The PDK used here is IHP SG13G2 with a modified .lib file: the timing, capacitance and power values were changed, while the .lef, .gds and wire RC files are unchanged. All results below are for the modified .lib, and differ from what the original PDK gives.

## src/rtl/instr_loader.sv

```systemverilog
// Serial program loader: frames a byte stream (count, then HI/LO byte pairs)
// into 14-bit instruction-memory writes while holding the CPU fetch path.
module instr_loader #(
  parameter int ADDR_W  = 8,
  parameter int INSTR_W = 14
) (
  input  logic               clk,
  input  logic               rst,
  input  logic               start,
  input  logic               byte_valid,
  input  logic [7:0]         byte_data,
  output logic               byte_ready,
  output logic               mem_we,
  output logic [ADDR_W-1:0]  mem_addr,
  output logic [INSTR_W-1:0] mem_wdata,
  output logic               busy,
  output logic               cpu_hold,
  output logic               done,
  output logic               error,
  output logic [ADDR_W-1:0]  word_count
);

  typedef enum logic [2:0] {
    IDLE  = 3'd0,
    LEN   = 3'd1,
    HI    = 3'd2,
    LO    = 3'd3,
    WRITE = 3'd4,
    DONE  = 3'd5,
    ERR   = 3'd6
  } state_t;

  state_t             state_r, state_next;
  logic [7:0]         n_r, n_next;
  // Separate 8-bit tally so the N comparison is independent of ADDR_W.
  logic [7:0]         written_r, written_next;
  logic [5:0]         hi_r, hi_next;
  logic [ADDR_W-1:0]  addr_r, addr_next;
  logic [ADDR_W-1:0]  word_count_r, word_count_next;
  logic               byte_ready_r, byte_ready_next;
  logic               mem_we_r, mem_we_next;
  logic [ADDR_W-1:0]  mem_addr_r, mem_addr_next;
  logic [INSTR_W-1:0] mem_wdata_r, mem_wdata_next;
  logic               busy_r, busy_next;
  logic               done_r, done_next;
  logic               error_r, error_next;
  logic               accept_s;

  assign accept_s = byte_valid & byte_ready_r;

  // Next-state, datapath and output decode; all outputs are registered from these.
  always_comb begin
    state_next      = state_r;
    n_next          = n_r;
    written_next    = written_r;
    hi_next         = hi_r;
    addr_next       = addr_r;
    word_count_next = word_count_r;
    mem_we_next     = 1'b0;
    mem_addr_next   = mem_addr_r;
    mem_wdata_next  = mem_wdata_r;
    done_next       = 1'b0;
    error_next      = error_r;

    case (state_r)
      IDLE: begin
        if (start) begin
          state_next      = LEN;
          error_next      = 1'b0;
          word_count_next = {ADDR_W{1'b0}};
          addr_next       = {ADDR_W{1'b0}};
          written_next    = 8'd0;
        end else begin
          state_next = IDLE;
        end
      end
      LEN: begin
        if (accept_s) begin
          n_next = byte_data;
          if (byte_data == 8'd0) begin
            state_next = ERR;
            error_next = 1'b1;
          end else begin
            state_next = HI;
          end
        end else begin
          state_next = LEN;
        end
      end
      HI: begin
        if (accept_s) begin
          hi_next = byte_data[5:0];
          if (byte_data[7:6] != 2'b00) begin
            state_next = ERR;
            error_next = 1'b1;
          end else begin
            state_next = LO;
          end
        end else begin
          state_next = HI;
        end
      end
      LO: begin
        if (accept_s) begin
          state_next     = WRITE;
          mem_we_next    = 1'b1;
          mem_addr_next  = addr_r;
          mem_wdata_next = INSTR_W'({hi_r, byte_data});
        end else begin
          state_next = LO;
        end
      end
      WRITE: begin
        addr_next       = addr_r + ADDR_W'(1);
        word_count_next = word_count_r + ADDR_W'(1);
        written_next    = written_r + 8'd1;
        if ((written_r + 8'd1) == n_r) begin
          state_next = DONE;
          done_next  = 1'b1;
        end else begin
          state_next = HI;
        end
      end
      DONE: begin
        state_next = IDLE;
      end
      ERR: begin
        state_next = IDLE;
      end
      default: begin
        state_next = IDLE;
      end
    endcase

    byte_ready_next = (state_next == LEN) || (state_next == HI) || (state_next == LO);
    busy_next       = (state_next != IDLE);
  end

  // State and registered-output update; reset aborts any load at once.
  always_ff @(posedge clk or posedge rst) begin
    if (rst) begin
      state_r      <= IDLE;
      n_r          <= 8'd0;
      written_r    <= 8'd0;
      hi_r         <= 6'd0;
      addr_r       <= {ADDR_W{1'b0}};
      word_count_r <= {ADDR_W{1'b0}};
      byte_ready_r <= 1'b0;
      mem_we_r     <= 1'b0;
      mem_addr_r   <= {ADDR_W{1'b0}};
      mem_wdata_r  <= {INSTR_W{1'b0}};
      busy_r       <= 1'b0;
      done_r       <= 1'b0;
      error_r      <= 1'b0;
    end else begin
      state_r      <= state_next;
      n_r          <= n_next;
      written_r    <= written_next;
      hi_r         <= hi_next;
      addr_r       <= addr_next;
      word_count_r <= word_count_next;
      byte_ready_r <= byte_ready_next;
      mem_we_r     <= mem_we_next;
      mem_addr_r   <= mem_addr_next;
      mem_wdata_r  <= mem_wdata_next;
      busy_r       <= busy_next;
      done_r       <= done_next;
      error_r      <= error_next;
    end
  end

  assign byte_ready = byte_ready_r;
  assign mem_we     = mem_we_r;
  assign mem_addr   = mem_addr_r;
  assign mem_wdata  = mem_wdata_r;
  assign busy       = busy_r;
  assign cpu_hold   = busy_r;
  assign done       = done_r;
  assign error      = error_r;
  assign word_count = word_count_r;

endmodule

```

## config.mk

```make
export PLATFORM = ihp-sg13g2
export DESIGN_NAME = instr_loader
export DESIGN_NICKNAME = d
export VERILOG_FILES = /design/src/rtl/instr_loader.sv
export SDC_FILE = /design/constraint.sdc
export NUM_CORES = 1
export LEC_CHECK = 0
export BUFFER_PORTS_ARGS = -buffer_cell sg13g2_buf_2
export CAP_MARGIN = 5
export CELL_PAD_IN_SITES_DETAIL_PLACEMENT = 0
export CELL_PAD_IN_SITES_GLOBAL_PLACEMENT = 1
export CORE_ASPECT_RATIO = 0.75
export CORE_UTILIZATION = 50
export DETAILED_ROUTE_END_ITERATION = 10
export LIB_FILES = /design/modified/sg13g2_stdcell_typ_1p20V_25C.lib
export PLACE_DENSITY_LB_ADDON = 0.1
export SYNTH_ARGS = -nofsm -noshare
export SYNTH_HDL_FRONTEND = slang
export SYNTH_SLANG_ARGS = --single-unit
```

## constraint.sdc

```tcl
create_clock -name clk -period 2.42 [get_ports clk]
set_clock_uncertainty 0.05 [all_clocks]
set_input_delay 0.484 -clock clk [delete_from_list [all_inputs] [get_ports clk]]
set_output_delay 0.484 -clock clk [all_outputs]
set_load 0.005 [all_outputs]
```

## ihp-sg13g2_excerpts/config.mk

```make
# Some lines of ihp-sg13g2/config.mk
# The design's config.mk overrides what is set with ?=.
export DONT_USE_CELLS += \
sg13g2_lgcp_1 \
sg13g2_sighold \
sg13g2_slgcp_1 \
sg13g2_dfrbp_2
export CORE_MARGIN ?= 17.5
export PLACE_DENSITY ?= 0.65
export MIN_ROUTING_LAYER    ?= Metal2
export MAX_ROUTING_LAYER    ?= Metal5
```

## ihp-sg13g2_excerpts/tech.lef

```lef
# Some lines of ihp-sg13g2/lef/sg13g2_tech.lef
LAYER Metal1
  TYPE ROUTING ;
  DIRECTION HORIZONTAL ;
  PITCH 0.42 ;
  WIDTH 0.16 ;
END Metal1
LAYER Metal2
  TYPE ROUTING ;
  DIRECTION VERTICAL ;
  PITCH 0.48 ;
  WIDTH 0.20 ;
END Metal2
LAYER Metal3
  TYPE ROUTING ;
  DIRECTION HORIZONTAL ;
  PITCH 0.42 ;
  WIDTH 0.20 ;
END Metal3
LAYER Metal4
  TYPE ROUTING ;
  DIRECTION VERTICAL ;
  PITCH 0.48 ;
  WIDTH 0.20 ;
END Metal4
LAYER Metal5
  TYPE ROUTING ;
  DIRECTION HORIZONTAL ;
  PITCH 0.42 ;
  WIDTH 0.20 ;
END Metal5
# Some lines of ihp-sg13g2/lef/sg13g2_stdcell.lef
SITE CoreSite
  CLASS CORE ;
  SIZE 0.48 BY 3.78 ;
END CoreSite
```

## ihp-sg13g2_excerpts/setRC.tcl

```tcl
# Some lines of ihp-sg13g2/setRC.tcl
# kohm/um and pF/um, for estimates until the routed wires are extracted.
set_layer_rc -layer Metal2 -resistance 2.53519E-03 -capacitance 1.69121E-04
set_layer_rc -layer Metal3 -resistance 1.54329E-03 -capacitance 1.82832E-04
set_layer_rc -layer Metal4 -resistance 6.31424E-04 -capacitance 1.66454E-04
set_layer_rc -layer Metal5 -resistance 6.84051E-04 -capacitance 8.57431E-05
set_wire_rc -signal -resistance 2.07259E-03 -capacitance 1.73072E-04
set_wire_rc -clock -resistance 2.48603E-03 -capacitance 1.44812E-04
```

## ihp-sg13g2_excerpts/modified/cells.lib

```liberty
/* Modified .lib (not the original IHP SG13G2 values) */
/* An excerpt, not the whole library; the values are the modified ones that the flow read. It holds,
   for a selection of cell families, the type with the most total area after synthesis (run 1). It
   also covers part of the worst setup path after layout (run 1). Some of that path's arcs have
   their delay table, with only the index points near the path's slews and loads. The other tables
   are samples, cut to their first index points. Other cells, attributes and tables are omitted. */
/* /design/modified/sg13g2_stdcell_typ_1p20V_25C.lib (modified) */
library (sg13g2_stdcell_typ_1p20V_25C) {
  delay_model : table_lookup;
  capacitive_load_unit (1,pf);
  leakage_power_unit : "1pW";
  time_unit : "1ns";
  voltage_unit : "1V";
  input_threshold_pct_fall : 50;
  input_threshold_pct_rise : 50;
  nom_voltage : 1.2;
  output_threshold_pct_fall : 50;
  output_threshold_pct_rise : 50;
  slew_lower_threshold_pct_fall : 20;
  slew_lower_threshold_pct_rise : 20;
  slew_upper_threshold_pct_fall : 80;
  slew_upper_threshold_pct_rise : 80;
  power_lut_template (POWER_7x7ds1) {
    variable_1 : input_transition_time;
    variable_2 : total_output_net_capacitance;
  }
  lu_table_template (TIMING_DELAY_7x7ds1) {
    variable_1 : input_net_transition;
    variable_2 : total_output_net_capacitance;
  }
  power_lut_template (passive_POWER_7x1ds1) {
    variable_1 : input_transition_time;
  }
  cell (sg13g2_a21oi_1) {
    area : 9.072;
    cell_leakage_power : 98.4502;
    pin (Y) {
      direction : "output";
      function : "!((A1*A2)+B1)";
      timing () {
        related_pin : "A1";
        timing_sense : negative_unate;
        timing_type : combinational;
        cell_rise (TIMING_DELAY_7x7ds1) {
          index_1 ("0.0186, 0.0966");
          index_2 ("0.001, 0.0234");
          values ( \
            "0.0295534, 0.112583", \
            "0.0457681, 0.133032" \
          );
        }
      }
    }
    pin (A1) {
      direction : "input";
      capacitance : 0.00322489;
    }
    pin (A2) {
      direction : "input";
      capacitance : 0.00326295;
    }
    pin (B1) {
      direction : "input";
      capacitance : 0.00307977;
    }
  }
  cell (sg13g2_and3_1) {
    area : 12.7008;
    cell_leakage_power : 139.329;
    pin (X) {
      direction : "output";
      function : "(A*B*C)";
      timing () {
        related_pin : "A";
        timing_sense : positive_unate;
        timing_type : combinational;
        cell_rise (TIMING_DELAY_7x7ds1) {
          index_1 ("0.0186, 0.0966");
          index_2 ("0.001, 0.0234");
          values ( \
            "0.0557382, 0.102615", \
            "0.075454, 0.122647" \
          );
        }
      }
    }
    pin (A) {
      direction : "input";
      capacitance : 0.00263715;
    }
    pin (B) {
      direction : "input";
      capacitance : 0.00261499;
    }
    pin (C) {
      direction : "input";
      capacitance : 0.00262338;
    }
  }
  cell (sg13g2_buf_1) {
    area : 7.2576;
    cell_leakage_power : 83.8409;
    pin (X) {
      direction : "output";
      function : "A";
      timing () {
        related_pin : "A";
        timing_sense : positive_unate;
        timing_type : combinational;
        cell_rise (TIMING_DELAY_7x7ds1) {
          index_1 ("0.0186, 0.0966, 0.174");
          index_2 ("0.001, 0.0234, 0.039");
          values ( \
            "0.0387667, 0.0899457, 0.123935", \
            "0.06472, 0.116398, 0.150443", \
            "0.0809546, 0.133208, 0.167188" \
          );
        }
      }
    }
    pin (A) {
      direction : "input";
      capacitance : 0.00314611;
    }
  }
  cell (sg13g2_dfrbpq_1) {
    area : 48.9888;
    cell_leakage_power : 316.52;
    pin (Q) {
      direction : "output";
      function : "IQ";
      timing () {
        related_pin : "CLK";
        timing_sense : non_unate;
        timing_type : rising_edge;
        cell_rise (TIMING_DELAY_7x7ds1) {
          index_1 ("0.0186, 0.0966");
          index_2 ("0.0234, 0.039");
          values ( \
            "0.15952, 0.190708", \
            "0.186985, 0.218256" \
          );
        }
      }
    }
    pin (CLK) {
      direction : "input";
      capacitance : 0.0034621;
      internal_power () {
        rise_power (passive_POWER_7x1ds1) {
          index_1 ("0.0186, 0.0966");
          values ( \
            "0.00773276, 0.00746235" \
          );
        }
      }
    }
    pin (D) {
      direction : "input";
      capacitance : 0.00177452;
    }
    pin (RESET_B) {
      direction : "input";
      capacitance : 0.00635832;
    }
    ff (IQ,IQN) {
      clear : "RESET_B'";
      clocked_on : "CLK";
      next_state : "D";
    }
  }
  cell (sg13g2_inv_1) {
    area : 5.4432;
    cell_leakage_power : 37.8019;
    pin (Y) {
      direction : "output";
      function : "!(A)";
      timing () {
        related_pin : "A";
        timing_sense : negative_unate;
        timing_type : combinational;
        cell_rise (TIMING_DELAY_7x7ds1) {
          index_1 ("0.0186, 0.0966");
          index_2 ("0.001, 0.0234");
          values ( \
            "0.0160405, 0.0662196", \
            "0.0310701, 0.0993556" \
          );
        }
      }
    }
    pin (A) {
      direction : "input";
      capacitance : 0.00344094;
    }
  }
  cell (sg13g2_mux2_1) {
    area : 18.144;
    cell_leakage_power : 278.363;
    pin (X) {
      direction : "output";
      function : "(!S*A0)+(S*A1)";
      timing () {
        related_pin : "A0";
        timing_sense : positive_unate;
        timing_type : combinational;
        cell_rise (TIMING_DELAY_7x7ds1) {
          index_1 ("0.0186, 0.0966");
          index_2 ("0.001, 0.0234");
          values ( \
            "0.0505456, 0.0957274", \
            "0.0732667, 0.118661" \
          );
        }
      }
      internal_power () {
        related_pin : "S";
        rise_power (POWER_7x7ds1) {
          index_1 ("0.0186, 0.0966");
          index_2 ("0.001, 0.0234, 0.039");
          values ( \
            "0.010166, 0.0105923, 0.0106231", \
            "0.0100637, 0.0104683, 0.0105337" \
          );
        }
      }
    }
    pin (A0) {
      direction : "input";
      capacitance : 0.0035313;
    }
    pin (A1) {
      direction : "input";
      capacitance : 0.00366345;
    }
    pin (S) {
      direction : "input";
      capacitance : 0.00641389;
    }
  }
  cell (sg13g2_nand2_1) {
    area : 7.2576;
    cell_leakage_power : 84.4954;
    pin (Y) {
      direction : "output";
      function : "!(A*B)";
    }
    pin (A) {
      direction : "input";
      capacitance : 0.00357855;
    }
    pin (B) {
      direction : "input";
      capacitance : 0.00369287;
    }
  }
  cell (sg13g2_nand4_1) {
    area : 10.8864;
    pin (Y) {
      direction : "output";
      function : "!(A*B*C*D)";
      timing () {
        related_pin : "D";
        timing_sense : negative_unate;
        timing_type : combinational;
        cell_fall (TIMING_DELAY_7x7ds1) {
          index_1 ("0.0966, 0.174");
          index_2 ("0.0234, 0.039");
          values ( \
            "0.289985, 0.412895", \
            "0.313436, 0.436884" \
          );
        }
      }
    }
    pin (A) {
      direction : "input";
      capacitance : 0.00356008;
    }
    pin (B) {
      direction : "input";
      capacitance : 0.00373282;
    }
    pin (C) {
      direction : "input";
      capacitance : 0.00375605;
    }
    pin (D) {
      direction : "input";
      capacitance : 0.00371918;
    }
  }
  cell (sg13g2_nor2_1) {
    area : 7.2576;
    cell_leakage_power : 84.582;
    pin (Y) {
      direction : "output";
      function : "!(A+B)";
      internal_power () {
        related_pin : "B";
        rise_power (POWER_7x7ds1) {
          index_1 ("0.0186, 0.0966, 0.174");
          index_2 ("0.001, 0.0234, 0.039");
          values ( \
            "0.00197527, 0.00234472, 0.00234694", \
            "0.0019015, 0.00212074, 0.00215215", \
            "0.00203776, 0.00210118, 0.00211801" \
          );
        }
      }
    }
    pin (A) {
      direction : "input";
      capacitance : 0.00352719;
    }
    pin (B) {
      direction : "input";
      capacitance : 0.00338611;
    }
  }
  cell (sg13g2_nor3_1) {
    area : 9.072;
    pin (Y) {
      direction : "output";
      function : "!(A+B+C)";
      timing () {
        related_pin : "C";
        timing_sense : negative_unate;
        timing_type : combinational;
        cell_fall (TIMING_DELAY_7x7ds1) {
          index_1 ("0.0186, 0.0966, 0.174, 0.3294");
          index_2 ("0.001, 0.0234, 0.039");
          values ( \
            "0.021239, 0.0652432, 0.0947957", \
            "0.0422068, 0.106304, 0.138553", \
            "0.0532312, 0.13687, 0.174745", \
            "0.0669265, 0.182361, 0.231291" \
          );
        }
      }
    }
    pin (A) {
      direction : "input";
      capacitance : 0.00349274;
    }
    pin (B) {
      direction : "input";
      capacitance : 0.00350582;
    }
    pin (C) {
      direction : "input";
      capacitance : 0.00336256;
    }
  }
  cell (sg13g2_nor4_1) {
    area : 10.8864;
    pin (Y) {
      direction : "output";
      function : "!(A+B+C+D)";
      timing () {
        related_pin : "A";
        timing_sense : negative_unate;
        timing_type : combinational;
        cell_rise (TIMING_DELAY_7x7ds1) {
          index_1 ("0.174, 0.3294, 0.6408");
          index_2 ("0.001, 0.0234");
          values ( \
            "0.140631, 0.380904", \
            "0.161108, 0.411321", \
            "0.185887, 0.462126" \
          );
        }
      }
    }
    pin (A) {
      direction : "input";
      capacitance : 0.00346463;
    }
    pin (B) {
      direction : "input";
      capacitance : 0.00348348;
    }
    pin (C) {
      direction : "input";
      capacitance : 0.0034479;
    }
    pin (D) {
      direction : "input";
      capacitance : 0.0032858;
    }
  }
  cell (sg13g2_o21ai_1) {
    area : 9.072;
    cell_leakage_power : 112.71;
    pin (Y) {
      direction : "output";
      function : "!((A1+A2)*B1)";
      timing () {
        related_pin : "A2";
        timing_sense : negative_unate;
        timing_type : combinational;
        cell_rise (TIMING_DELAY_7x7ds1) {
          index_1 ("0.0186, 0.0966");
          index_2 ("0.001, 0.0234");
          values ( \
            "0.0666715, 0.246655", \
            "0.100203, 0.287271" \
          );
        }
      }
    }
    pin (A1) {
      direction : "input";
      capacitance : 0.00313554;
    }
    pin (A2) {
      direction : "input";
      capacitance : 0.00310676;
    }
    pin (B1) {
      direction : "input";
      capacitance : 0.00298496;
    }
  }
  cell (sg13g2_or4_1) {
    area : 14.5152;
    cell_leakage_power : 81.9119;
    pin (X) {
      direction : "output";
      function : "(A+B+C+D)";
      timing () {
        related_pin : "C";
        timing_sense : positive_unate;
        timing_type : combinational;
        cell_fall (TIMING_DELAY_7x7ds1) {
          index_1 ("0.0186, 0.0966, 0.174");
          index_2 ("0.001, 0.0234");
          values ( \
            "0.171225, 0.260463", \
            "0.197621, 0.287517", \
            "0.219628, 0.310404" \
          );
        }
      }
    }
    pin (A) {
      direction : "input";
      capacitance : 0.00248434;
    }
    pin (B) {
      direction : "input";
      capacitance : 0.00239726;
    }
    pin (C) {
      direction : "input";
      capacitance : 0.00236581;
    }
    pin (D) {
      direction : "input";
      capacitance : 0.002287;
    }
  }
  cell (sg13g2_xor2_1) {
    area : 14.5152;
    cell_leakage_power : 105.346;
    pin (X) {
      direction : "output";
      function : "(A^B)";
      timing () {
        related_pin : "A";
        timing_sense : non_unate;
        timing_type : combinational;
        cell_rise (TIMING_DELAY_7x7ds1) {
          index_1 ("0.0186, 0.0966, 0.174");
          index_2 ("0.001, 0.0234");
          values ( \
            "0.0452192, 0.146814", \
            "0.0672515, 0.172301", \
            "0.0807345, 0.193755" \
          );
        }
      }
    }
    pin (A) {
      direction : "input";
      capacitance : 0.00620489;
    }
    pin (B) {
      direction : "input";
      capacitance : 0.00554646;
    }
  }
}
```

Results with the modified .lib:
### Cells and area after synthesis (run 1), for the excerpt's cell types

Instances and area
* dfrbpq_1: count 68, area 3331.2 um2
* mux2_1: count 35, area 635.0 um2
* nor2_1: count 28, area 203.2 um2
* xor2_1: count 14, area 203.2 um2
* o21ai_1: count 22, area 199.6 um2
* nand2_1: count 20, area 145.2 um2
* nor4_1: count 9, area 98.0 um2
* buf_1: count 13, area 94.3 um2
* nand4_1: count 6, area 65.3 um2
* a21oi_1: count 7, area 63.5 um2
* and3_1: count 3, area 38.1 um2
* nor3_1: count 4, area 36.3 um2
* or4_1: count 2, area 29.0 um2
* inv_1: count 5, area 27.2 um2
* types not in the excerpt (11): count 42, area 473.5 um2
* all cells: count 278, area 5642.7 um2

### Slew, load and delay along the final worst setup path (run 1)

With extracted wires. A load is pins plus wire; the timer also models wire resistance, so a delay can differ from the table's value at that load.

* path kind: register to register
* clock arrival at the launching flip-flop: 0.2873 ns

Arcs
* dfrbpq_1: timing arc CLK to Q, edge in and out rise to rise, wire delay to the input 0.0000 ns, input slew 0.0263 ns, output load 0.0366 pF, arc delay 0.1884 ns
* nand4_1: timing arc D to Y, edge in and out rise to fall, wire delay to the input 0.0005 ns, input slew 0.1106 ns, output load 0.0258 pF, arc delay 0.3132 ns
* nor4_1: timing arc A to Y, edge in and out fall to rise, wire delay to the input 0.0004 ns, input slew 0.3061 ns, output load 0.0043 pF, arc delay 0.1945 ns
* nor3_1: timing arc C to Y, edge in and out rise to fall, wire delay to the input 0.0000 ns, input slew 0.1297 ns, output load 0.0127 pF, arc delay 0.0846 ns
* or4_1: timing arc C to X, edge in and out fall to fall, wire delay to the input 0.0002 ns, input slew 0.0594 ns, output load 0.0161 pF, arc delay 0.2454 ns
* o21ai_1: timing arc A2 to Y, edge in and out fall to rise, wire delay to the input 0.0002 ns, input slew 0.0877 ns, output load 0.0046 pF, arc delay 0.1264 ns

* arrival: 1.4411 ns
* required time: 2.5583 ns
* setup slack: 1.1172 ns

Results with the modified .lib:
==> results_dict.tcl, run 1 <==
set metrics [dict create \
    status "finished with violations" \
    violations "max-fanout violations" \
    overflow 0 \
    cts_buffers 17 \
    finalCritPeriodShare_pct 53.8 \
    synth_seq_cells 68 \
    critical-path-max-stage-delay_ps 310 \
    drcViolationCount 0 \
    cts_buffer_depth 2 \
    slowest_stage "nand4_1" \
    wire_per_inst_microns 26.4 \
    cp_top_family "simple AND/OR/NAND/NOR gates" \
    maxCapViolCount 0 \
    die_x_microns 158 \
    worstSetupPathType "reg -> reg" \
    ctsResizeCount 0 \
    final_cell_mix "dfrbpq_1, buf_2, mux2_1, nor2_1, buf_1" \
    crit_arrival_ps 1440 \
    path_buf_inv 0 \
    clkTransAtPathRegs_ps 30 \
    max_freq_mhz 768 \
    nets 367 \
    metal3_length_mm 4.63 \
    first_iter_violations 72 \
    ys_warn_count 1 \
    cts_htree_levels 4 \
    drv_fanout 1 \
    ir_worst_vdd_mv 5.42 \
    core_sq_um 10600 \
    yosys.area.top_type "dfrbpq_1" \
    wl_metal2_mm 4.95 \
    slew_viol_final 0 \
    start_util_pct 53.0 \
    cp-end-kind "flip-flop" \
    yosysSeqAreaShare_pct 59.0 \
    syn_area_sq_um 5640 \
    vias 2214 \
    firstDrtPassIters 4 \
    start_kind "flip-flop" \
    synth.area.top_cells "dfrbpq_1, mux2_1, nor2_1" \
    setup_viol 0 \
    dpl.hpwl_mm 7.12 \
    grt_pass1_wl_mm 15.6 \
    total_power_mw 3.22 \
    cts_tree "built" \
    tns_ps 0 \
    postCtsHoldBufs 0 \
    cts.root.buffer_cell "buf_4" \
    synth_nets 290 \
    drive_gt1_share_pct 21.1 \
    period_needed_ps 1300 \
    p_leak_nw 263 \
    powerDensity_nw_per_um2 484 \
    post_dp_cell_area_sq_um 6150 \
    multi_input_area_sq_um 2190 \
    grt_max_degree 17 \
    numPortBuffers 47 \
    crit_fanout 6 \
    max_slew_margin_pct 83.6 \
    worst_hold_path_type "reg -> reg" \
    postCtsSetupBuffers 0 \
    nWellTaps 0 \
    grt_pass1_vias 2438 \
    ant_nets 0 \
    cts_sinks 68 \
    ios 48 \
    n_fill_cell 545 \
    syn_avg_cell_area_sq_um 20.3 \
    syn_inst 278 \
    rows 23 \
    dieArea_sq_um 20000 \
    grtUsageTotal_pct 6.92 \
    routed_via_density 6.07 \
    insertion_delay_ps 290 \
    wl_metal4_microns 51 \
    stdcell_area_sq_um 6650 \
    antenna_found_initial 0 \
    worstPathRequired_ps 2560 \
    area.growth.synth_to_final_pct 17.8 \
    layout_commonest_cell "dfrbpq_1" \
    area.sequential_sq_um 3330 \
    die_h_microns 127 \
    antenna_cells 0 \
    grt_setup_unrepaired "false" \
    routed_wl_mm 9.63 \
    yosysTopAreaCellShare_pct 59.0 \
    crit_chain "nand4_1 > nor4_1 > nor3_1 > or4_1 > o21ai_1" \
    worst_pin_slew_ps 411 \
    hold_viol 0 \
    synth_cell_types 25 \
    place_congestion 0.484 \
]
[per-layer routing]
| layer | share of wire [%] | global-route usage, % |
|---|---|---|
| Metal2 | 51 | 16.2 |
| Metal3 | 48 | 11.9 |
| Metal4 | 0.53 | 0 |
| Metal5 | 0 | 0 |
[final timing paths]
kind	from	end	slack, ps	cells after the start
max in group asynchronous	rst	word_count[1]$_DFFE_PP0P_	1350	5
min	mem_addr[2]$_DFFE_PP0P_	mem_addr[2]$_DFFE_PP0P_	170	1
min reg2reg	mem_addr[2]$_DFFE_PP0P_	mem_addr[2]$_DFFE_PP0P_	170	1
max	written_r[2]$_DFFE_PP0P_	state_r[0]$_DFF_PP0_	1120	5
min in group asynchronous	rst	mem_addr[3]$_DFFE_PP0P_	430	2
max reg2reg	written_r[2]$_DFFE_PP0P_	state_r[0]$_DFF_PP0_	1120	5
[cells by family (layout without fill, tap and decap cells)]
kind of cell,Yosys count,count (layout),share of synthesized area (%)
flops,68,68,59.0
buf+inv,18,105,2.15
xor+xnor,22,22,5.66
mux,35,35,11.3
simple gates,98,98,15.4
compound gates,37,37,6.49
[state kept, by name (all words and copies together), names as in the netlist]
| name | cells |
|---|---|
| addr_r | 8 |
| busy | 1 |
| byte_ready | 1 |
| done | 1 |
| error | 1 |
| hi_r | 6 |
| mem_addr | 8 |
| mem_wdata | 14 |
| mem_we | 1 |
| n_r | 8 |
| state_r | 3 |
| word_count | 8 |
| written_r | 8 |
[metrics by stage]
stage                     setup slack, ps  std cells  hold WS, ps  util, %
after CTS                            1110        365          172     62.5
after global routing                  989        365          176     62.5
final                                1120        365          169     62.5
after global placement                974        336          165     57.8
after detailed placement              941        336          166     57.8
after floorplan                       640        278          158        -
[where the power goes]
part | switching (mW) | internal, mW
Sequential | 0.177 | 1.39
Clock | 0.387 | 0.521
Combinational | 0.350 | 0.397
[final cells by class]
cell class                      instances  share of cell area [%]
Sequential cell                        68                    50.1
Inverter                                5                   0.409
Timing Repair Buffer                   71                    9.03
Multi-Input combinational cell        192                    32.9
Clock buffer                           29                    7.53
[cells in the mapped netlist]
cell type	count
nand2b_1	8
and4_2	1
and2_1	2
nand4_1	6
or2_1	3
a21oi_1	7
buf_1	13
xnor2_1	8
nor2_1	28
a22oi_1	2
xor2_1	14
nand3_1	6
nand2_1	20
a21o_1	3
o21ai_1	22
a221oi_1	3
dfrbpq_1	68
nor3_1	4
mux2_1	35
or4_1	2
nor2b_1	4
and4_1	2
inv_1	5
nor4_1	9
and3_1	3
[worst reg2reg max path: cells and delay by family (launching register included)]
kind             cells  stage delay (ps)
flip-flops           1              190
AND/OR/NAND/NOR      4              830
AO/OA/AOI/OAI        1              130
Note: power is estimated with default switching activity, not from simulation.
==> run 2, diff against run 1 <==
- CORE_UTILIZATION: 50 -> 42
- clock period: 2.42 -> 1.1 ns (I/O delays scaled with it)
Results with the modified .lib:
==> run 2 against run 1 <==
Net effect:
- the run still ends with max-fanout violations unresolved
- largest cell class unchanged
- sequential share of layout area down 2.3 points
- critical endpoint is now error$_DFFE_PP0P_
- total power is 120% higher
- global-route usage decreased by 0.52 points
==> results_dict.tcl, run 2 (synthesis gave the netlist of run 1 again) <==
set metrics [dict create \
    setup_ws_ps 56.1 \
    dpl.hpwl_mm 7.52 \
    core_sq_um 13100 \
    nWellTaps 0 \
    hold_viol 0 \
    slowest_stage "dlygate4sd3_1" \
    die_x_microns 169 \
    nets 395 \
    insertion_delay_ps 300 \
    cts_buffers 17 \
    firstDrtPassIters 4 \
    numPortBuffers 47 \
    antenna_found_initial 0 \
    ir_worst_vdd_mv 9.98 \
    critical-path-max-stage-delay_ps 280 \
    final_util_pct 53.2 \
    total_power_mw 7.21 \
    cts.root.buffer_cell "buf_4" \
    powerDensity_nw_per_um2 1030 \
    holdWs_ps 32.1 \
    n_fill_cell 730 \
    wire_per_inst_microns 25.7 \
    place_congestion 0.481 \
    p_leak_nw 398 \
    max_slew_margin_pct 91.4 \
    crit_arrival_ps 1200 \
    routed_wl_mm 10.1 \
    worstPathRequired_ps 1260 \
    first_iter_violations 87 \
    drcViolationCount 0 \
    violations "max-fanout violations" \
    vias 2320 \
    clkTransAtPathRegs_ps 30 \
    final_cells 393 \
    grt_pass1_vias 2620 \
    worst_pin_slew_ps 215 \
    cp-end-kind "flip-flop" \
    grt_max_degree 17 \
    overflow 0 \
    finalCritPeriodShare_pct 94.9 \
    ios 48 \
    worst_hold_path_type "in -> reg" \
    largest_reg_flops 14 \
    crit_fanout 4 \
    rows 26 \
    grtUsageTotal_pct 6.40 \
    slew_viol_final 0 \
    worstSetupPathType "in -> reg" \
    cts_htree_levels 4 \
    grt_setup_unrepaired "true" \
    start_kind "input pin" \
    crit_path_frequent_cell "o21ai_1" \
    setup_viol 0 \
    crit_chain "dlygate4sd3_1 > buf_2 > nor4_1 > buf_1 > nand3_1 > o21ai_1 > o21ai_1 > nand2_1" \
    final_cell_mix "buf_2, dfrbpq_1, mux2_1, buf_1, nor2_1" \
    start_util_pct 43.0 \
    cts_sinks 68 \
    layout_commonest_cell "buf_2" \
    period_needed_ps 1040 \
    antenna_cells 0 \
    ant_nets 0 \
    die_h_microns 135 \
    drv_fanout 1 \
    maxCapViolCount 0 \
    status "finished with violations" \
    dieArea_sq_um 22900 \
    dpl.cell_count 360 \
    grt_pass1_wl_mm 16.1 \
    routed_via_density 5.90 \
    cts_buffer_depth 2 \
    drive_gt1_share_pct 25.7 \
    cts_tree "built" \
    max_freq_mhz 958 \
    place_ws_ps 21.1 \
    area.growth.synth_to_final_pct 23.5 \
]
## run 2: cell types whose count changed in the layout (fill, tap and decap cells not counted), moves of 2 or more
cell      change
buf_8         +2
buf_4         +2
nor4_2        +2
buf_2        +12
buf_1        +11
dfrbpq_2      +2
dfrbpq_1      -2
nor4_1        -2
## run 2: metal layers
layer | track usage [%] | routed length (microns)
Metal5 | 0 | 0
Metal4 | 0 | 47
Metal3 | 11.6 | 5230
Metal2 | 14.3 | 4820
## run 2: repair_timing
| item | 4_1_cts | 5_1_grt |
|---|---|---|
| endpoints found under the hold margin | 0 | 1 |
| setup endpoints to repair | 1 | 6 |
| setup buffers | 0 | 3 |
| resized for setup | 1 | 11 |
| pin swaps | 0 | 6 |
| hold buffers | 0 | 1 |
## run 2: stage by stage
stage                     cell area [sq um]  setup TNS [ps]
final                                  6970               0
after global placement                 6380               0
after global routing                   6970           -29.8
after CTS                              6890               0
after detailed placement               6380               0
after floorplan                        5640               0
## run 2: critical path, delay by kind of cell
kind,cells,cell delay [ps]
buffers and inverters,3,450
AND/OR/NAND/NOR,3,280
AO/OA/AOI/OAI,2,250
## run 2: layout make-up
class                   instances  area (sq um)  area share (%)
clock buffers                  29           501            7.18
inverters                       5          29.0           0.416
repair buffers                 99           882            12.6
multi-input cells             192          2220            31.9
flip-flops and latches         68          3330            47.8
## run 2: report_power, final
| group | internal (mW) | total [mW] | switching [mW] |
|---|---|---|---|
| Clock | 1.15 | 2.01 | 0.861 |
| Combinational | 0.951 | 1.79 | 0.842 |
| Sequential | 3.06 | 3.40 | 0.348 |
## run 2: worst paths after layout
path	cells past startpoint	end	start	slack (ps)
worst max-delay path	8	error$_DFFE_PP0P_	byte_data[0]	60
worst min-delay path	2	hi_r[2]$_DFFE_PP0P_	byte_data[2]	30
worst max register to register	6	state_r[0]$_DFF_PP0_	written_r[0]$_DFFE_PP0P_	60
worst min register to register	1	mem_wdata[7]$_DFFE_PP0P_	mem_wdata[7]$_DFFE_PP0P_	170
max in group asynchronous	5	n_r[6]$_DFFE_PP0P_	rst	480
min in group asynchronous	2	addr_r[0]$_DFFE_PP0P_	rst	90
==> run 3, diff against run 2 <==
- CORE_UTILIZATION: 42 -> 47
- clock period: 1.1 -> 1.18 ns (I/O delays scaled with it)
Results with the modified .lib:
==> run 3 against run 2 <==
Net effect:
- the run still ends with max-fanout violations unresolved
- critical path depth decreased by 2
- die area decreased by 8.2%
- register-to-register slack improved by 50 ps
- hold slack improved by 17 ps
- cell count decreased by 3.8%
- non-clock buffer count decreased by 15
- total power decreased by 8.0%
- first-iteration DRC count increased by 24%
- combinational power decreased by 12%
- critical path type is now reg -> reg
- critical endpoint is now done$_DFF_PP0_
==> results_dict.tcl, run 3 (synthesis gave the netlist of run 1 again) <==
set metrics [dict create \
    p_leak_nw 308 \
    rows 24 \
    stdcell_area_sq_um 6780 \
    grt_max_degree 17 \
    period_needed_ps 1070 \
    cts_buffer_depth 2 \
    layout_commonest_cell "dfrbpq_1" \
    antenna_found_initial 0 \
    cts_buffers 17 \
    worst_pin_slew_ps 234 \
    final_cell_mix "dfrbpq_1, buf_2, mux2_1, nor2_1, buf_1" \
    path_buf_inv 2 \
    antenna_cells 0 \
    vias 2249 \
    drcViolationCount 0 \
    cp-end-kind "flip-flop" \
    r2r_start "written_r[2]$_DFFE_PP0P_" \
    violations "max-fanout violations" \
    crit_fanout 5 \
    maxCapViolCount 0 \
    powerDensity_nw_per_um2 977 \
    status "finished with violations" \
    hold_depth 2 \
    reg2reg_depth 6 \
    critical-path-max-stage-delay_ps 260 \
    cp_top_family "simple AND/OR/NAND/NOR gates" \
    routed_wl_mm 9.56 \
    ir_worst_vdd_mv 45.5 \
    die_h_microns 130 \
    setup_viol 0 \
    numPortBuffers 47 \
    final_util_pct 59.2 \
    wire_per_inst_microns 25.3 \
    crit_chain "buf_1 > nand3_1 > xnor2_1 > or4_1 > buf_1 > nor2_1" \
    post_dp_cell_area_sq_um 6270 \
    r2r_slack_ps 110 \
    place_ws_ps 71.3 \
    slowest_stage "or4_1" \
    tns_ps 0 \
    core_sq_um 11500 \
    grt_pass1_vias 2495 \
    slew_viol_final 0 \
    largest_reg_flops 14 \
    grt_setup_unrepaired "false" \
    holdWs_ps 49.1 \
    worstSetupPathType "reg -> reg" \
    crit_arrival_ps 1230 \
    start_kind "flip-flop" \
    start_util_pct 49.3 \
    dpl.cell_count 347 \
    crit_path_frequent_cell "buf_1" \
    grtUsageTotal_pct 6.55 \
    hold_viol 0 \
    drv_fanout 1 \
    min_to "hi_r[0]$_DFFE_PP0P_" \
    worst_hold_path_type "in -> reg" \
    clkTransAtPathRegs_ps 30 \
    n_fill_cell 607 \
    setup_ws_ps 107 \
    die_x_microns 162 \
    firstDrtPassIters 4 \
    place_congestion 0.488 \
    nets 380 \
    nWellTaps 0 \
    first_iter_violations 108 \
    ant_nets 0 \
    max_slew_margin_pct 90.7 \
    min_from "byte_data[0]" \
    insertion_delay_ps 290 \
    cts_tree "built" \
    area.growth.synth_to_final_pct 20.2 \
    reg2reg_to "done$_DFF_PP0_" \
    routed_via_density 5.95 \
    final_cells 378 \
    total_power_mw 6.63 \
    grt_pass1_wl_mm 15.5 \
    finalCritPeriodShare_pct 90.9 \
    worstPathRequired_ps 1340 \
    cts_htree_levels 4 \
    cts.root.buffer_cell "buf_4" \
    dieArea_sq_um 21000 \
    overflow 0 \
    drive_gt1_share_pct 23.3 \
    cts_sinks 68 \
    max_freq_mhz 932 \
    ios 48 \
    dpl.hpwl_mm 7.24 \
]
==> run 3: cell types whose count changed in the layout (fill, tap and decap cells not counted), sizes merged <==
cell	before	now
buf	127	113
dlygate4sd3	1	0
==> run 3: power breakdown <==
group	total (mW)	internal [mW]	switching (mW)
clock	1.85	1.07	0.785
sequential	3.20	2.85	0.351
combinational	1.58	0.852	0.724
total	6.63	4.77	1.86
==> run 3: worst max path at each step <==
stage                                        start               endpoint  slack (ps)  cells past startpoint
after floorplan           written_r[2]$_DFFE_PP0P_   state_r[0]$_DFF_PP0_         110                      5
after global placement                       start  addr_r[7]$_DFFE_PP0P_          70                      7
after detailed placement              byte_data[2]      error$_DFFE_PP0P_          70                      6
after CTS                 written_r[3]$_DFFE_PP0P_   state_r[0]$_DFF_PP0_         100                      5
after global routing      written_r[0]$_DFFE_PP0P_   state_r[0]$_DFF_PP0_           8                      6
final                     written_r[2]$_DFFE_PP0P_         done$_DFF_PP0_         110                      6
==> run 3: cell type report <==
cell class	count	area, sq um	area share [%]
repair buffers	84	733	10.8
inverters	5	29.0	0.428
flip-flops and latches	68	3330	49.1
clock buffers	29	501	7.38
multi-input cells	192	2190	32.3
==> run 3: timing repair <==
| item | in CTS | in global routing |
|---|---|---|
| setup endpoints to repair | 0 | 2 |
| resized for setup | 0 | 0 |
| setup buffers | 0 | 2 |
| hold buffers | 0 | 0 |
==> run 3: worst register-to-register path, stage by stage, from the launching register on <==
cell and delay, ps:
dfrbpq_1 130, buf_1 110, nand3_1 190, xnor2_1 130
or4_1 260, buf_1 70, nor2_1 40
==> run 3: routing by layer <==
| metal | track usage [%] | vias to the layer above | wire length (microns) |
|---|---|---|---|
| Metal1 | - | 1218 | - |
| Metal2 | 14.3 | 1011 | 4580 |
| Metal3 | 12.1 | 20 | 4880 |
| Metal4 | 0 | 0 | 96 |
| Metal5 | 0 | - | 0 |
